$ cat config.mk
export PLATFORM = asap7
export DESIGN_NAME = mux_scan_sequencer_flat
export DESIGN_NICKNAME = d
export VERILOG_FILES = /design/src/rtl/mux_scan_sequencer_if.sv /design/src/rtl/mux_scan_sequencer.sv /design/src/flat_wrapper.sv
export SDC_FILE = /design/constraint.sdc
export NUM_CORES = 1
export LEC_CHECK = 0
export ABC_AREA = 1
export ABC_CLOCK_PERIOD_IN_PS = 320
export BUFFER_PORTS_ARGS = -buffer_cell BUFx3_ASAP7_75t_R
export CAP_MARGIN = 5
export CORE_MARGIN = 2
export CORE_UTILIZATION = 44
export CORNER = BC
export DETAILED_ROUTE_END_ITERATION = 16
export REMOVE_ABC_BUFFERS = 1
export SLEW_MARGIN = 20
export SYNTH_ARGS = -nofsm -noshare
export SYNTH_HDL_FRONTEND = slang
export SYNTH_SLANG_ARGS = --single-unit
$ cat constraint.sdc
# times in ps, capacitances in fF
create_clock -name clk -period 320 [get_ports clk]
set_input_delay 32 -clock clk [delete_from_list [all_inputs] [get_ports clk]]
set_output_delay 32 -clock clk [all_outputs]
set_load 2 [all_outputs]
$ cat src/rtl/mux_scan_sequencer_if.sv
// Bus between the scan sequencer and its environment: the start/stop/
// repeat controls, the select driven to the 32:1 mux, the mux's returned
// bit, and the serial output stream with its status flags.
// With SCAN_CAPTURE_EN defined the bus also carries the parallel capture
// word (cap) and its strobe (cap_valid).
interface mux_scan_sequencer_if;
    logic       start;
    logic       stop;
    logic       repeat_en;
    logic [4:0] sw;
    logic       bit_in;
    logic       bit_out;
    logic       bit_valid;
    logic       busy;
    logic       done;
`ifdef SCAN_CAPTURE_EN
    logic [31:0] cap;
    logic        cap_valid;

    modport master (
        output start, stop, repeat_en, bit_in,
        input  sw, bit_out, bit_valid, busy, done, cap, cap_valid
    );
    modport slave (
        input  start, stop, repeat_en, bit_in,
        output sw, bit_out, bit_valid, busy, done, cap, cap_valid
    );
`else
    modport master (
        output start, stop, repeat_en, bit_in,
        input  sw, bit_out, bit_valid, busy, done
    );
    modport slave (
        input  start, stop, repeat_en, bit_in,
        output sw, bit_out, bit_valid, busy, done
    );
`endif
endinterface

$ cat src/rtl/mux_scan_sequencer.sv
// Steps the 5-bit select of a 32:1 bit mux from 0 to LAST, holding each
// index for TICK_DIV cycles, samples the returned bit in the last cycle of
// each dwell and emits it as a registered serial stream with a strobe.
// Optional feature macro: SCAN_CAPTURE_EN (adds the parallel capture word
// cap and its strobe cap_valid).
module mux_scan_sequencer #(
    parameter int unsigned TICK_DIV = 100000,
    parameter int unsigned LAST     = 31
) (
    input  logic                 clk,
    input  logic                 rst,
    mux_scan_sequencer_if.slave  bus
);

    localparam logic [0:0]  S_IDLE  = 1'b0;
    localparam logic [0:0]  S_RUN   = 1'b1;
    localparam logic [23:0] CNT_MAX = 24'(TICK_DIV - 1);
    localparam logic [4:0]  SW_LAST = 5'(LAST);

    logic [0:0]  state_q, state_d;
    logic [23:0] cnt_q, cnt_d;
    logic [4:0]  sw_q, sw_d;
    logic        bit_out_q, bit_out_d;
    logic        bit_valid_q, bit_valid_d;
    logic        done_q, done_d;
`ifdef SCAN_CAPTURE_EN
    logic [31:0] cap_q, cap_d;
    logic        cap_valid_q, cap_valid_d;
`endif

    // Next-state logic: stop beats everything in RUN, including a sample
    // that would otherwise land on the same edge.
    always_comb begin
        state_d     = state_q;
        cnt_d       = cnt_q;
        sw_d        = sw_q;
        bit_out_d   = bit_out_q;
        bit_valid_d = 1'b0;
        done_d      = 1'b0;
`ifdef SCAN_CAPTURE_EN
        cap_d       = cap_q;
        cap_valid_d = 1'b0;
`endif
        case (state_q)
            S_IDLE: begin
                cnt_d = 24'd0;
                sw_d  = 5'd0;
                if (bus.start && !bus.stop) begin
                    state_d = S_RUN;
                end
            end
            S_RUN: begin
                if (bus.stop) begin
                    state_d = S_IDLE;
                    sw_d    = 5'd0;
                    cnt_d   = 24'd0;
                end else if (cnt_q == CNT_MAX) begin
                    cnt_d       = 24'd0;
                    bit_out_d   = bus.bit_in;
                    bit_valid_d = 1'b1;
`ifdef SCAN_CAPTURE_EN
                    cap_d[sw_q] = bus.bit_in;
`endif
                    if (sw_q < SW_LAST) begin
                        sw_d = sw_q + 5'd1;
                    end else begin
                        // repeat_en only matters here, at the end of a scan
                        sw_d = 5'd0;
`ifdef SCAN_CAPTURE_EN
                        cap_valid_d = 1'b1;
`endif
                        if (!bus.repeat_en) begin
                            done_d  = 1'b1;
                            state_d = S_IDLE;
                        end
                    end
                end else begin
                    cnt_d = cnt_q + 24'd1;
                end
            end
            default: begin
                state_d = S_IDLE;
                cnt_d   = 24'd0;
                sw_d    = 5'd0;
            end
        endcase
    end

    // State and output registers with synchronous reset.
    always_ff @(posedge clk) begin
        if (rst) begin
            state_q     <= S_IDLE;
            cnt_q       <= 24'd0;
            sw_q        <= 5'd0;
            bit_out_q   <= 1'b0;
            bit_valid_q <= 1'b0;
            done_q      <= 1'b0;
`ifdef SCAN_CAPTURE_EN
            cap_q       <= 32'd0;
            cap_valid_q <= 1'b0;
`endif
        end else begin
            state_q     <= state_d;
            cnt_q       <= cnt_d;
            sw_q        <= sw_d;
            bit_out_q   <= bit_out_d;
            bit_valid_q <= bit_valid_d;
            done_q      <= done_d;
`ifdef SCAN_CAPTURE_EN
            cap_q       <= cap_d;
            cap_valid_q <= cap_valid_d;
`endif
        end
    end

    assign bus.sw        = sw_q;
    assign bus.bit_out   = bit_out_q;
    assign bus.bit_valid = bit_valid_q;
    assign bus.busy      = (state_q == S_RUN);
    assign bus.done      = done_q;
`ifdef SCAN_CAPTURE_EN
    assign bus.cap       = cap_q;
    assign bus.cap_valid = cap_valid_q;
`endif

endmodule

$ cat src/flat_wrapper.sv
// flat-port wrapper written by rule: the top's interface ports become plain ports
module mux_scan_sequencer_flat 
#(
    parameter int unsigned TICK_DIV = 100000,
    parameter int unsigned LAST     = 31
)
  (clk, rst, bus_start, bus_stop, bus_repeat_en, bus_bit_in, bus_sw, bus_bit_out, bus_bit_valid, bus_busy, bus_done);
  mux_scan_sequencer_if bus_i ();
  input  logic clk;
  input  logic rst;
  input wire logic [$bits(bus_i.start)-1:0] bus_start;
  input wire logic [$bits(bus_i.stop)-1:0] bus_stop;
  input wire logic [$bits(bus_i.repeat_en)-1:0] bus_repeat_en;
  input wire logic [$bits(bus_i.bit_in)-1:0] bus_bit_in;
  output wire logic [$bits(bus_i.sw)-1:0] bus_sw;
  output wire logic [$bits(bus_i.bit_out)-1:0] bus_bit_out;
  output wire logic [$bits(bus_i.bit_valid)-1:0] bus_bit_valid;
  output wire logic [$bits(bus_i.busy)-1:0] bus_busy;
  output wire logic [$bits(bus_i.done)-1:0] bus_done;
  assign bus_i.start = bus_start;
  assign bus_i.stop = bus_stop;
  assign bus_i.repeat_en = bus_repeat_en;
  assign bus_i.bit_in = bus_bit_in;
  assign bus_sw = bus_i.sw;
  assign bus_bit_out = bus_i.bit_out;
  assign bus_bit_valid = bus_i.bit_valid;
  assign bus_busy = bus_i.busy;
  assign bus_done = bus_i.done;
  mux_scan_sequencer #(.TICK_DIV(TICK_DIV), .LAST(LAST)) u_core (.clk(clk), .rst(rst), .bus(bus_i));
endmodule
Word-level counts from Yosys, hierarchy flattened
Cells that the tools add are included.
{"block": "word_totals", "ff_bits": 33, "in_bits": 6, "out_inout_bits": 9, "wordCells": 34}
{"block": "classes", "addsub": 2, "magnitude_cmp": 1, "eq_ne": 2, "n_mux": 15, "bitwise": 3, "n_reduce_logical": 5}
{"op": "24-bit 2-to-1 mux", "n": 2}
{"op": "24-bit one-hot mux with 2 select lines", "n": 1}
{"op": "24-bit by 1-bit adder with 24-bit output, second input constant", "n": 1}
{"op": "24-bit by 17-bit equality test with 1-bit output, second input constant", "n": 1}
{"op": "5-bit 2-to-1 mux", "n": 3}
{"op": "5-bit one-hot mux with 2 select lines", "n": 1}
{"op": "1-bit 2-to-1 mux", "n": 7}
{"op": "5-bit by 1-bit adder with 5-bit output, second input constant", "n": 1}
{"op": "5-bit < comparator, second input constant", "n": 1}
{"op": "5-bit OR reduction", "n": 1}
{"op": "3-bit != test, second input constant", "n": 1}
{"op": "1-bit inverter", "n": 3}
{"op": "3-bit AND reduction", "n": 1}
{"op": "3-bit OR reduction", "n": 1}
{"op": "1-bit one-hot mux with 2 select lines", "n": 1}
{"op": "1-bit logical AND", "n": 1}
{"op": "1-bit zero test", "n": 1}

Depth between registers and ports, before layout
Gate-level depths: netlist (run 1).
{"block": "depth", "depth_word": 5, "ltp_mapped": 9, "mapped_depth_nobuf": 9}

Least setup slack after synthesis (run 1)
OpenSTA, ideal clock, no wires.
{"block": "synth_path", "path_kind": "register -> register", "start": "register u_core.cnt_q[0]", "end": "register u_core.cnt_q[14]", "setup_ps": 15.4, "t_arrival_ps": 175.3, "t_required_ps": 304.6, "setup_slack_ps": 129.4, "stages_incl_launch_ff": 8, "n_path_buf": 1, "period_less_slack_ps": 190.6, "cell_sequence": "DFFHQNx1 -> NOR2x2 -> NAND2x2 -> NOR3x2 -> NAND2x2 -> NAND2x2 -> BUFx12f -> AOI21x1"}
{"block": "synth_via", "elab_chain_len": 4, "elab_cells_between_ends": 5, "classes_between": "add/sub (1); eq/ne (1); mux (3)"}
{"item": "start: declaration", "line": "mux_scan_sequencer.sv:21", "source": "logic [23:0] cnt_q, cnt_d;"}
{"item": "start signal: assignment", "line": "mux_scan_sequencer.sv:104", "source": "cnt_q <= cnt_d;"}
{"item": "24-bit by 1-bit adder with 24-bit output / 24-bit by 17-bit equality test with 1-bit output (equally long branches)", "line": "mux_scan_sequencer.sv:78, mux_scan_sequencer.sv:57"}
{"item": "24-bit 2-to-1 mux *", "line": "mux_scan_sequencer.sv:57", "source": "end else if (cnt_q == CNT_MAX) begin"}
{"item": "24-bit 2-to-1 mux *", "line": "mux_scan_sequencer.sv:53", "source": "if (bus.stop) begin"}
{"item": "24-bit one-hot mux with 2 select lines *", "line": "mux_scan_sequencer.sv:44", "source": "case (state_q)"}
Mark *: on every way between the ends. The rest lies on a longest branch, timed or not.
A chain may end at the register's enable or synchronous reset.

Worst setup path in the final report (run 1)
{"block": "layout_path", "start": "register u_core.cnt_q[0]", "end": "register u_core.sw_q[1] (netlist: u_core.bus.sw[1])"}
{"block": "layout_via", "elab_chain_len": 2}
{"item": "24-bit by 17-bit equality test with 1-bit output", "line": "mux_scan_sequencer.sv:57"}
{"item": "3-bit != test (no line)"}
{"item": "end signal: assignment", "line": "mux_scan_sequencer.sv:105", "source": "sw_q <= sw_d;"}
{"item": "end: declaration", "line": "mux_scan_sequencer.sv:22", "source": "logic [4:0] sw_q, sw_d;"}
No other way between the ends.

==> results.toml, run 1 <==
[sta]
finalCritPeriodShare_pct = 64.1
tns_ps = 0
hold_violations = 0
tightest_slew_ps = 64.0
setup_viol = 0
fmax_mhz = 4870
maxSlewViolCount = 0
holdWs_ps = 1.46
rsz0062_at_grt = "false"
finalClockSkew_ps = 3.41
post-route-min-period_ps = 205
max-slew-margin-rel_pct = 80.0

[finish]
nets = 277
antenna_cells = 0
drive_gt1_share_pct = 17.0
area_growth_syn_to_layout_pct = 8.48

[setup_path]
crit_family = "simple AND/OR/NAND/NOR gates"
crit_path_frequent_cell = "NAND2x2"
r2r_slack_ps = 115
slowest_stage = "DFFHQNx1"
crit_required_ps = 345
worstSetupPathType = "reg2reg"
path_buf_inv = 0
cpPeakStageDelay_ps = 55
ff2ff_path_depth = 6
r2r-start = "u_core.cnt_q[0]$_SDFF_PP0_"
cp.arrival_ps = 230
reg2reg_to = "u_core.bus.sw[1]$_SDFFE_PP0P_"
worstPathCellList = "NOR2x2 -> NAND2x2 -> NOR3x2 -> NAND2x2 -> NAND2x2 -> OAI22x1"
cp_max_fo = 13
cp-end-kind = "register"
cp-start-kind = "register"

[global_route]
grt_pass1_vias = 1773
gr-usage-m4_pct = 1.47
grt_pass1_wl_um = 825
grt_use_m3_pct = 7.96
top_usage_layer = "M2"
use_m2_pct = 9.76
grt_max_degree = 14
grt-ovfl-total = 0
grtUsageTotal_pct = 4.17

[worst_hold_path]
min-delay-start = "rst"
hp-class = "in2reg"
hold-path-endpoint = "u_core.bus.sw[3]$_SDFFE_PP0P_"
worstHoldPathCells = 2

[floorplanning]
fp.dieW_um = 12.3
row_count = 30
core_um2 = 66.9
floorplan.die_area_um2 = 152
ioPinCount = 15
initial_core_util_pct = 45.8
die_y_um = 12.3

[placed_design]
gp_congestion = 0.545
hpwlAfterDp_um = 380
portBuffers = 14

[synth]
ys.flop_type = "DFFHQNx1"
synth_area_leaders = "DFFHQNx1 (31%), NAND2x1 (16%), NOR2x1 (15%)"
avgSynthCellArea_um2 = 0.119
synth_top_area_share_pct = 31.4
synthArstFlopShare_pct = 0
synth_warnings = 1
ys_types = 25
synth_seq_cells = 33
ys_seq_area_share_pct = 31.4
synth_commonest_cells = "NAND2x1 (56), NOR2x1 (51), DFFHQNx1 (33), INVx1 (33), AOI21x1 (14)"
synthMostInstantiatedCell = "NAND2x1"
synth_cells = 257
yosysTopAreaCell = "DFFHQNx1"
syn_area_um2 = 30.6

[drt]
dr.pass1.iters = 3
drt_iter0_markers = 55
vias = 1852
drt_wl_total_um = 485
drtAntennaViolNets = 0
drc = 0
avgRoutedWirePerCell_um = 1.47
drt-vias-per-instance = 5.60

[power]
peakVddDrop_mv = 1.94
p_leak_nw = 18.9
power_density_nw_per_um2 = 7580

[cts]
cts_max_path_buffers = 2
cts_htree_levels = 2
clk_latency_ps = 37
clkTransAtPathRegs_ps = 22
post-cts-setup-buffers = 0
cts-root-buf = "BUFx2"
cts_hold_buf = 0
cts_num_sinks = 33
ctsResizeCount = 0
cts_buffers = 5
cts_tree = "done"

[run]
drv_cap = 0

[status]
outcome = "finished, final reports clean"
## layer usage
metal  routed length, µm  up-vias
M7                     0        -
M6                     0        0
M5                    10        0
M4                    24       15
M3                   226       50
M2                   224      971
M1                     -      816
## metrics by stage
stage	setup slack, ps	utilization [%]	power [W]	std cells	area, µm²
floorplan	131	-	0.000169	250	29.7
global placement	116	48.8	0.000174	324	32.7
detailed placement	116	48.8	0.000174	324	32.7
CTS	114	49.6	0.000253	331	33.2
global route	107	49.6	0.000259	331	33.2
finish	115	49.6	0.000252	331	33.2
## report_power, final
part | switching [W] | total (W) | internal [W]
logic | 0.00000673 | 0.0000111 | 0.00000438
clock network | 0.0000522 | 0.0000847 | 0.0000326
registers | 0.000000751 | 0.000156 | 0.000155
total | 0.0000597 | 0.000252 | 0.000192
## layout make-up
class | instances | area (µm²)
sequential | 33 | 9.62
fill | 382 | 33.7
multi-input combinational | 181 | 18.4
inverter | 36 | 1.62
timing repair buffer | 14 | 1.22
clock buffer | 7 | 0.554
tap | 60 | 1.75
## cell usage in the layout, fill, tap and decap left out, drive strengths merged
cell     n
DFFHQN  33
NOR2    55
XNOR2    3
NAND2   60
AND3     9
OAI21    6
OAI22    1
OR4      1
NOR3     3
INV     36
AOI21   14
BUF     21
AND2     3
XOR2     6
AND4     8
NAND3    5
OR2      1
AO21     6
## kinds of logic (layout without fill, tap and decap cells)
| logic type | after synthesis | in the layout | share of synthesized area [%] |
|---|---|---|---|
| and+or+nand+nor | 145 | 145 | 45.7 |
| buffers and inverters | 43 | 57 | 8.33 |
| DFF | 33 | 33 | 31.4 |
| AOI/OAI and AO/OA | 27 | 27 | 9.81 |
| xor gates and xnor gates | 9 | 9 | 4.71 |
## worst max-delay path by stage
stage	start	endpoint	slack [ps]	cells past startpoint
after floorplan	u_core.cnt_q[0]$_SDFF_PP0_	u_core.cnt_q[21]$_SDFF_PP0_	131	8
after global placement	u_core.cnt_q[0]$_SDFF_PP0_	u_core.cnt_q[19]$_SDFF_PP0_	116	8
after detailed placement	u_core.cnt_q[0]$_SDFF_PP0_	u_core.cnt_q[20]$_SDFF_PP0_	116	8
after CTS	u_core.cnt_q[0]$_SDFF_PP0_	u_core.bus.sw[1]$_SDFFE_PP0P_	114	6
after global routing	u_core.cnt_q[12]$_SDFF_PP0_	u_core.bus.sw[1]$_SDFFE_PP0P_	107	7
final	u_core.cnt_q[0]$_SDFF_PP0_	u_core.bus.sw[1]$_SDFFE_PP0P_	115	6
## flip-flops by register name, summed over array words and instances, names as in the netlist
name,cells
u_core.cnt_q,24
u_core.bus.sw,5
u_core.bus.bit_out,1
u_core.bus.bit_valid,1
u_core.bus.busy,1
u_core.bus.done,1
## worst reg2reg max path: cells and delay by family (launching register included)
kind | cells | stage delay [ps]
compound gates | 1 | 17
flops | 1 | 55
simple gates | 5 | 121
Note: power is estimated with default switching activity, not from simulation.
==> inputs of run 2 (changes only) <==
--- a/config.mk
+++ b/config.mk
@@ -6,7 +6,7 @@
 export NUM_CORES = 1
 export LEC_CHECK = 0
 export ABC_AREA = 1
-export ABC_CLOCK_PERIOD_IN_PS = 320
+export ABC_CLOCK_PERIOD_IN_PS = 210
 export BUFFER_PORTS_ARGS = -buffer_cell BUFx3_ASAP7_75t_R
 export CAP_MARGIN = 5
 export CORE_MARGIN = 2
==> constraint.sdc (replaced) <==
# times in ps, capacitances in fF
create_clock -name clk -period 210 [get_ports clk]
set_input_delay 21 -clock clk [delete_from_list [all_inputs] [get_ports clk]]
set_output_delay 21 -clock clk [all_outputs]
set_load 2 [all_outputs]
==> run 2 against run 1 <==
Against the previous run: first-iteration DRC count shrank 18%; die area unchanged; fmax increased by 5.1%; core utilization grew 2.3 points; cell area increased by 4.6%; register-to-register slack worse by 100 ps; non-clock buffer count is 14 higher; clock skew is 0.12 ps higher; clock power is 120% higher; global-route usage barely moved; critical path depth increased by 2; sequential power grew 52%; largest power group unchanged.
==> results.toml, run 2 (same netlist as run 1, synthesis figures left out) <==
[setup_path]
cpPeakStageDelay_ps = 53
crit_end = "u_core.cnt_q[21]$_SDFF_PP0_"
worstSetupPathType = "reg2reg"
worstPathCellList = "NOR2x2 -> NAND2x2 -> INVx2 -> NAND2x1 -> NOR2x1 -> NOR2x1 -> NAND2x1 -> NOR2x1"
slowest_stage = "DFFHQNx2"
cp_max_fo = 6
startpoint = "u_core.cnt_q[0]$_SDFF_PP0_"
r2r_slack_ps = 15
r2r-start = "u_core.cnt_q[0]$_SDFF_PP0_"
cp-start-kind = "register"
cp.arrival_ps = 226
ff2ff_path_depth = 8
crit_path_frequent_cell = "NOR2x1"
reg2reg_to = "u_core.cnt_q[21]$_SDFF_PP0_"
cp-end-kind = "register"
crit_required_ps = 240

[finish]
layout.cells.non_filler = 346
fin_util_pct = 51.9
nets = 291
final_common_cell = "NAND2x1"
layout_common_cells = "NAND2x1 (56), NOR2x1 (51), INVx1 (33), DFFHQNx1 (32), BUFx3 (24)"
final_cell_area_um2 = 34.7
largest_register_ffs = 24
regMostFlops = "u_core.cnt_q"
antenna_cells = 0
fillers = 373
drive_gt1_share_pct = 21.7
area_growth_syn_to_layout_pct = 13.5

[floorplanning]
ioPinCount = 15
row_count = 30
floorplan.die_area_um2 = 152
core_um2 = 66.9
fp.dieW_um = 12.3
die_y_um = 12.3
initial_core_util_pct = 45.8

[drt]
wl_m3_um = 237
wl_m2_um = 212
drt_wl_total_um = 487
avgRoutedWirePerCell_um = 1.41
dr.pass1.iters = 2
drc = 0
drt-vias-per-instance = 5.52
vias = 1910
detailroute.wirelength.m4_um = 26
drtAntennaViolNets = 0
drt_iter0_markers = 45

[cts]
cts_buffers = 5
clkTransAtPathRegs_ps = 25
cts_htree_levels = 2
cts-root-buf = "BUFx2"
cts_max_path_buffers = 2
clk_latency_ps = 38
cts_num_sinks = 33
cts_tree = "done"

[global_route]
grt-ovfl-total = 0
grt_pass1_wl_um = 818
grt_max_degree = 14
grtUsageTotal_pct = 4.17
grt_pass1_vias = 1802

[sta]
finalCritPeriodShare_pct = 93.0
hold_violations = 0
tightest_slew_ps = 67.8
finalClockSkew_ps = 3.53
tns_ps = 0
setup_viol = 0
rsz0062_at_grt = "false"
post-route-min-period_ps = 195
max-slew-margin-rel_pct = 78.8
maxSlewViolCount = 0
fmax_mhz = 5120

[placed_design]
place_inst = 334
portBuffers = 14
gp_congestion = 0.525
hpwlAfterDp_um = 388
placed_cell_area_um2 = 33.5

[worst_hold_path]
hp-class = "in2reg"

[power]
p_total_w = 0.000444
peakVddDrop_mv = 3.55
power_density_nw_per_um2 = 12800
p_leak_nw = 21.0

[status]
outcome = "finished, final reports clean"

[run]
drv_cap = 0
[run 2: cell types whose count changed in the layout (fill, tap and decap cells not counted), sizes merged]
cell  delta
BUF     +15
[run 2: metal layers]
metal / track usage, % / vias up / part of all wire (%)
M4: 1.50 / 12 / 5.3
M1: - / 845 / -
M5: 1.11 / 0 / 2.1
M2: 9.38 / 1005 / 44
M7: 0 / - / 0
M6: 0 / 0 / 0
M3: 8.24 / 48 / 49
[run 2: cell type report]
class	count	area, µm²	share of cell area [%]
clock buffers	8	0.904	2.60
inverters	36	1.62	4.66
multi-input cells	181	18.4	53.1
flip-flops and latches	33	9.64	27.7
well taps	60	1.75	5.04
repair buffers	28	2.39	6.88
[run 2: what timing repair did]
| item | in CTS | in global routing |
|---|---|---|
| setup buffers | 0 | 0 |
| hold endpoints to repair | 4 | 0 |
| hold buffers | 4 | 0 |
| endpoints found under the setup margin | 0 | 1 |
| gates resized for setup | 0 | 1 |
[run 2: through the flow]
stage	setup slack [ps]	hold slack, ps
final	14.7	3.94
after global routing	4.93	2.73
after CTS	10.9	3.37
after detailed placement	9.49	32.2
after global placement	11.2	32.4
after floorplan	21.4	15.7
[run 2: power by group]
part / internal, W / total (W) / leakage, nW / switching [W]
logic: 0.00000839 / 0.0000192 / 14.8 / 0.0000108
clock network: 0.000102 / 0.000187 / 0.718 / 0.0000849
registers: 0.000236 / 0.000237 / 5.49 / 0.00000115
total: 0.000347 / 0.000444 / 21.0 / 0.0000968
[run 2: worst min-delay path by stage]
stage	start	end	slack, ps	depth (start not counted)
floorplan	rst	u_core.bus.bit_out$_SDFFE_PP0P_	16	1
global placement	rst	u_core.bus.sw[4]$_SDFFE_PP0P_	32	2
detailed placement	rst	u_core.bus.sw[3]$_SDFFE_PP0P_	32	2
CTS	bus_repeat_en	u_core.bus.done$_SDFF_PP0_	3	4
global route	bus_repeat_en	u_core.bus.done$_SDFF_PP0_	3	4
finish	bus_repeat_en	u_core.bus.done$_SDFF_PP0_	4	4
[run 2: worst max-delay path, delay by kind of cell (launching register included)]
kind          cells  cell delay, ps
simple gates      7             116
flops             1              53
buf+inv           1              15
==> inputs of run 3 (changes only) <==
--- a/config.mk
+++ b/config.mk
@@ -14,6 +14,7 @@
 export CORNER = BC
 export DETAILED_ROUTE_END_ITERATION = 16
 export REMOVE_ABC_BUFFERS = 1
+export SETUP_SLACK_MARGIN = 20.0
 export SLEW_MARGIN = 20
 export SYNTH_ARGS = -nofsm -noshare
 export SYNTH_HDL_FRONTEND = slang
==> run 3 against run 2 <==
Against the previous run: clock skew down 0.43 ps; non-clock buffer count up 15; first-iteration DRC count decreased by 11%; count of clock-buffer cells in the layout unchanged; fmax grew 6.7%; core utilization grew 2.4 points; sequential share of layout area down 1.1 points; via count up 3.6%; combinational power rose by 5%; cell area rose by 4.6%; critical endpoint is now u_core.cnt_q[17]$_SDFF_PP0_; largest cell class unchanged; largest power group unchanged; highest routed layer unchanged.
==> results.toml, run 3 (same netlist as run 1, synthesis figures left out) <==
[drt]
avgRoutedWirePerCell_um = 1.42
drc = 0
drt_iter0_markers = 40
vias = 1979
dr.pass1.iters = 2
drtAntennaViolNets = 0
drt_wl_total_um = 514
drt-vias-per-instance = 5.47

[global_route]
grt_max_degree = 14
grt-ovfl-total = 0
grt_pass1_vias = 1831
grt_pass1_wl_um = 824
grtUsageTotal_pct = 4.20

[placed_design]
placed_cell_area_um2 = 33.5
portBuffers = 14
place_inst = 334
hpwlAfterDp_um = 388
gp_congestion = 0.525

[sta]
maxSlewViolCount = 0
max-slew-margin-rel_pct = 81.7
rsz0062_at_grt = "true"
setup_viol = 0
post-route-min-period_ps = 183
fmax_mhz = 5460
hold_violations = 0
tns_ps = 0
finalCritPeriodShare_pct = 87.2
finalClockSkew_ps = 3.10
tightest_slew_ps = 58.4

[cts]
clkTransAtPathRegs_ps = 24
cts_tree = "done"
cts_htree_levels = 2
cts_max_path_buffers = 2
cts_buffers = 5
cts_num_sinks = 33
clk_latency_ps = 38
cts-root-buf = "BUFx2"

[power]
p_total_w = 0.000444
p_leak_nw = 23.7
peakVddDrop_mv = 3.53
power_density_nw_per_um2 = 12200

[finish]
final_cell_area_um2 = 36.3
layout.cells.non_filler = 362
regMostFlops = "u_core.cnt_q"
fin_util_pct = 54.3
area_growth_syn_to_layout_pct = 18.7
largest_register_ffs = 24
drive_gt1_share_pct = 27.5
fillers = 376
nets = 307
final_common_cell = "NAND2x1"
antenna_cells = 0
layout_common_cells = "NAND2x1 (56), NOR2x1 (50), BUFx3 (38), INVx1 (33), DFFHQNx1 (28)"

[floorplanning]
ioPinCount = 15
row_count = 30
floorplan.die_area_um2 = 152
fp.dieW_um = 12.3
die_y_um = 12.3
initial_core_util_pct = 45.8
core_um2 = 66.9

[setup_path]
cp-start-kind = "register"
cpPeakStageDelay_ps = 49
cp-end-kind = "register"
path_buf_inv = 1
slowest_stage = "DFFHQNx1"
worstPathCellList = "NOR2x1 -> NAND2x1 -> NOR2x2 -> NAND2x1 -> INVx1 -> AO21x1 -> AOI21x1"
cp.arrival_ps = 210
r2r_slack_ps = 27
worstSetupPathType = "reg2reg"
crit_required_ps = 237
crit_family = "simple AND/OR/NAND/NOR gates"
crit_path_frequent_cell = "NAND2x1"
cp_max_fo = 5

[worst_hold_path]
hp-class = "in2reg"

[status]
outcome = "finished, final reports clean"

[run]
drv_cap = 0
==> run 3: cell types whose count changed in the layout (fill, tap and decap cells not counted), sizes merged <==
| cell | previous run | this run |
|---|---|---|
| NAND2 | 60 | 61 |
| BUF | 36 | 51 |
==> run 3: metrics by stage <==
| stage | hold slack [ps] | setup slack [ps] |
|---|---|---|
| 2_1_floorplan | 15.7 | 21.4 |
| 3_3_place_gp | 32.4 | 11.2 |
| 3_5_place_dp | 32.2 | 9.49 |
| 4_1_cts | 3.40 | 20.3 |
| 5_1_grt | 2.75 | 18.4 |
| 6_report | 4.51 | 26.9 |
==> run 3: cell type report <==
class	count	area [µm²]	share of cell area (%)
clock buffers	8	0.904	2.49
well taps	60	1.75	4.81
inverters	36	1.62	4.45
repair buffers	43	3.73	10.3
multi-input cells	182	18.6	51.3
flip-flops and latches	33	9.70	26.7
==> run 3: worst min-delay path: stages <==
cell     delay, ps
BUFx3            9
INVx1            5
NAND2x1         11
NOR2x1           9
==> run 3: repair_timing <==
action | 4_1_cts | 5_1_grt
cloned | 0 | 1
endpoints found under the setup margin | 9 | 24
pin swaps | 0 | 3
gates resized for setup | 2 | 6
hold buffers | 4 | 0
setup buffers | 3 | 12
endpoints found under the hold margin | 4 | 0
==> run 3: routing by layer <==
| layer | routed length [µm] | track usage (%) | vias to the layer above |
|---|---|---|---|
| M1 | - | - | 878 |
| M2 | 220 | 9.38 | 1041 |
| M3 | 255 | 8.36 | 48 |
| M4 | 27 | 1.50 | 12 |
| M5 | 10 | 1.11 | 0 |
| M6 | 0 | 0 | 0 |
| M7 | 0 | 0 | - |
==> run 3: where the power goes <==
group | internal (W) | switching, W | leakage, nW
Combinational | 0.00000877 | 0.0000114 | 17.3
Sequential | 0.000236 | 0.000000923 | 5.67
Clock | 0.000102 | 0.0000841 | 0.718
==> run 3: final timing paths <==
kind,startpoint,cells past startpoint,end
hold / removal,bus_repeat_en,4,u_core.bus.done$_SDFF_PP0_
setup / recovery,u_core.cnt_q[4]$_SDFF_PP0_,7,u_core.cnt_q[17]$_SDFF_PP0_
setup reg to reg,u_core.cnt_q[4]$_SDFF_PP0_,7,u_core.cnt_q[17]$_SDFF_PP0_
hold reg to reg,u_core.bus.sw[1]$_SDFFE_PP0P_,1,u_core.bus.sw[1]$_SDFFE_PP0P_
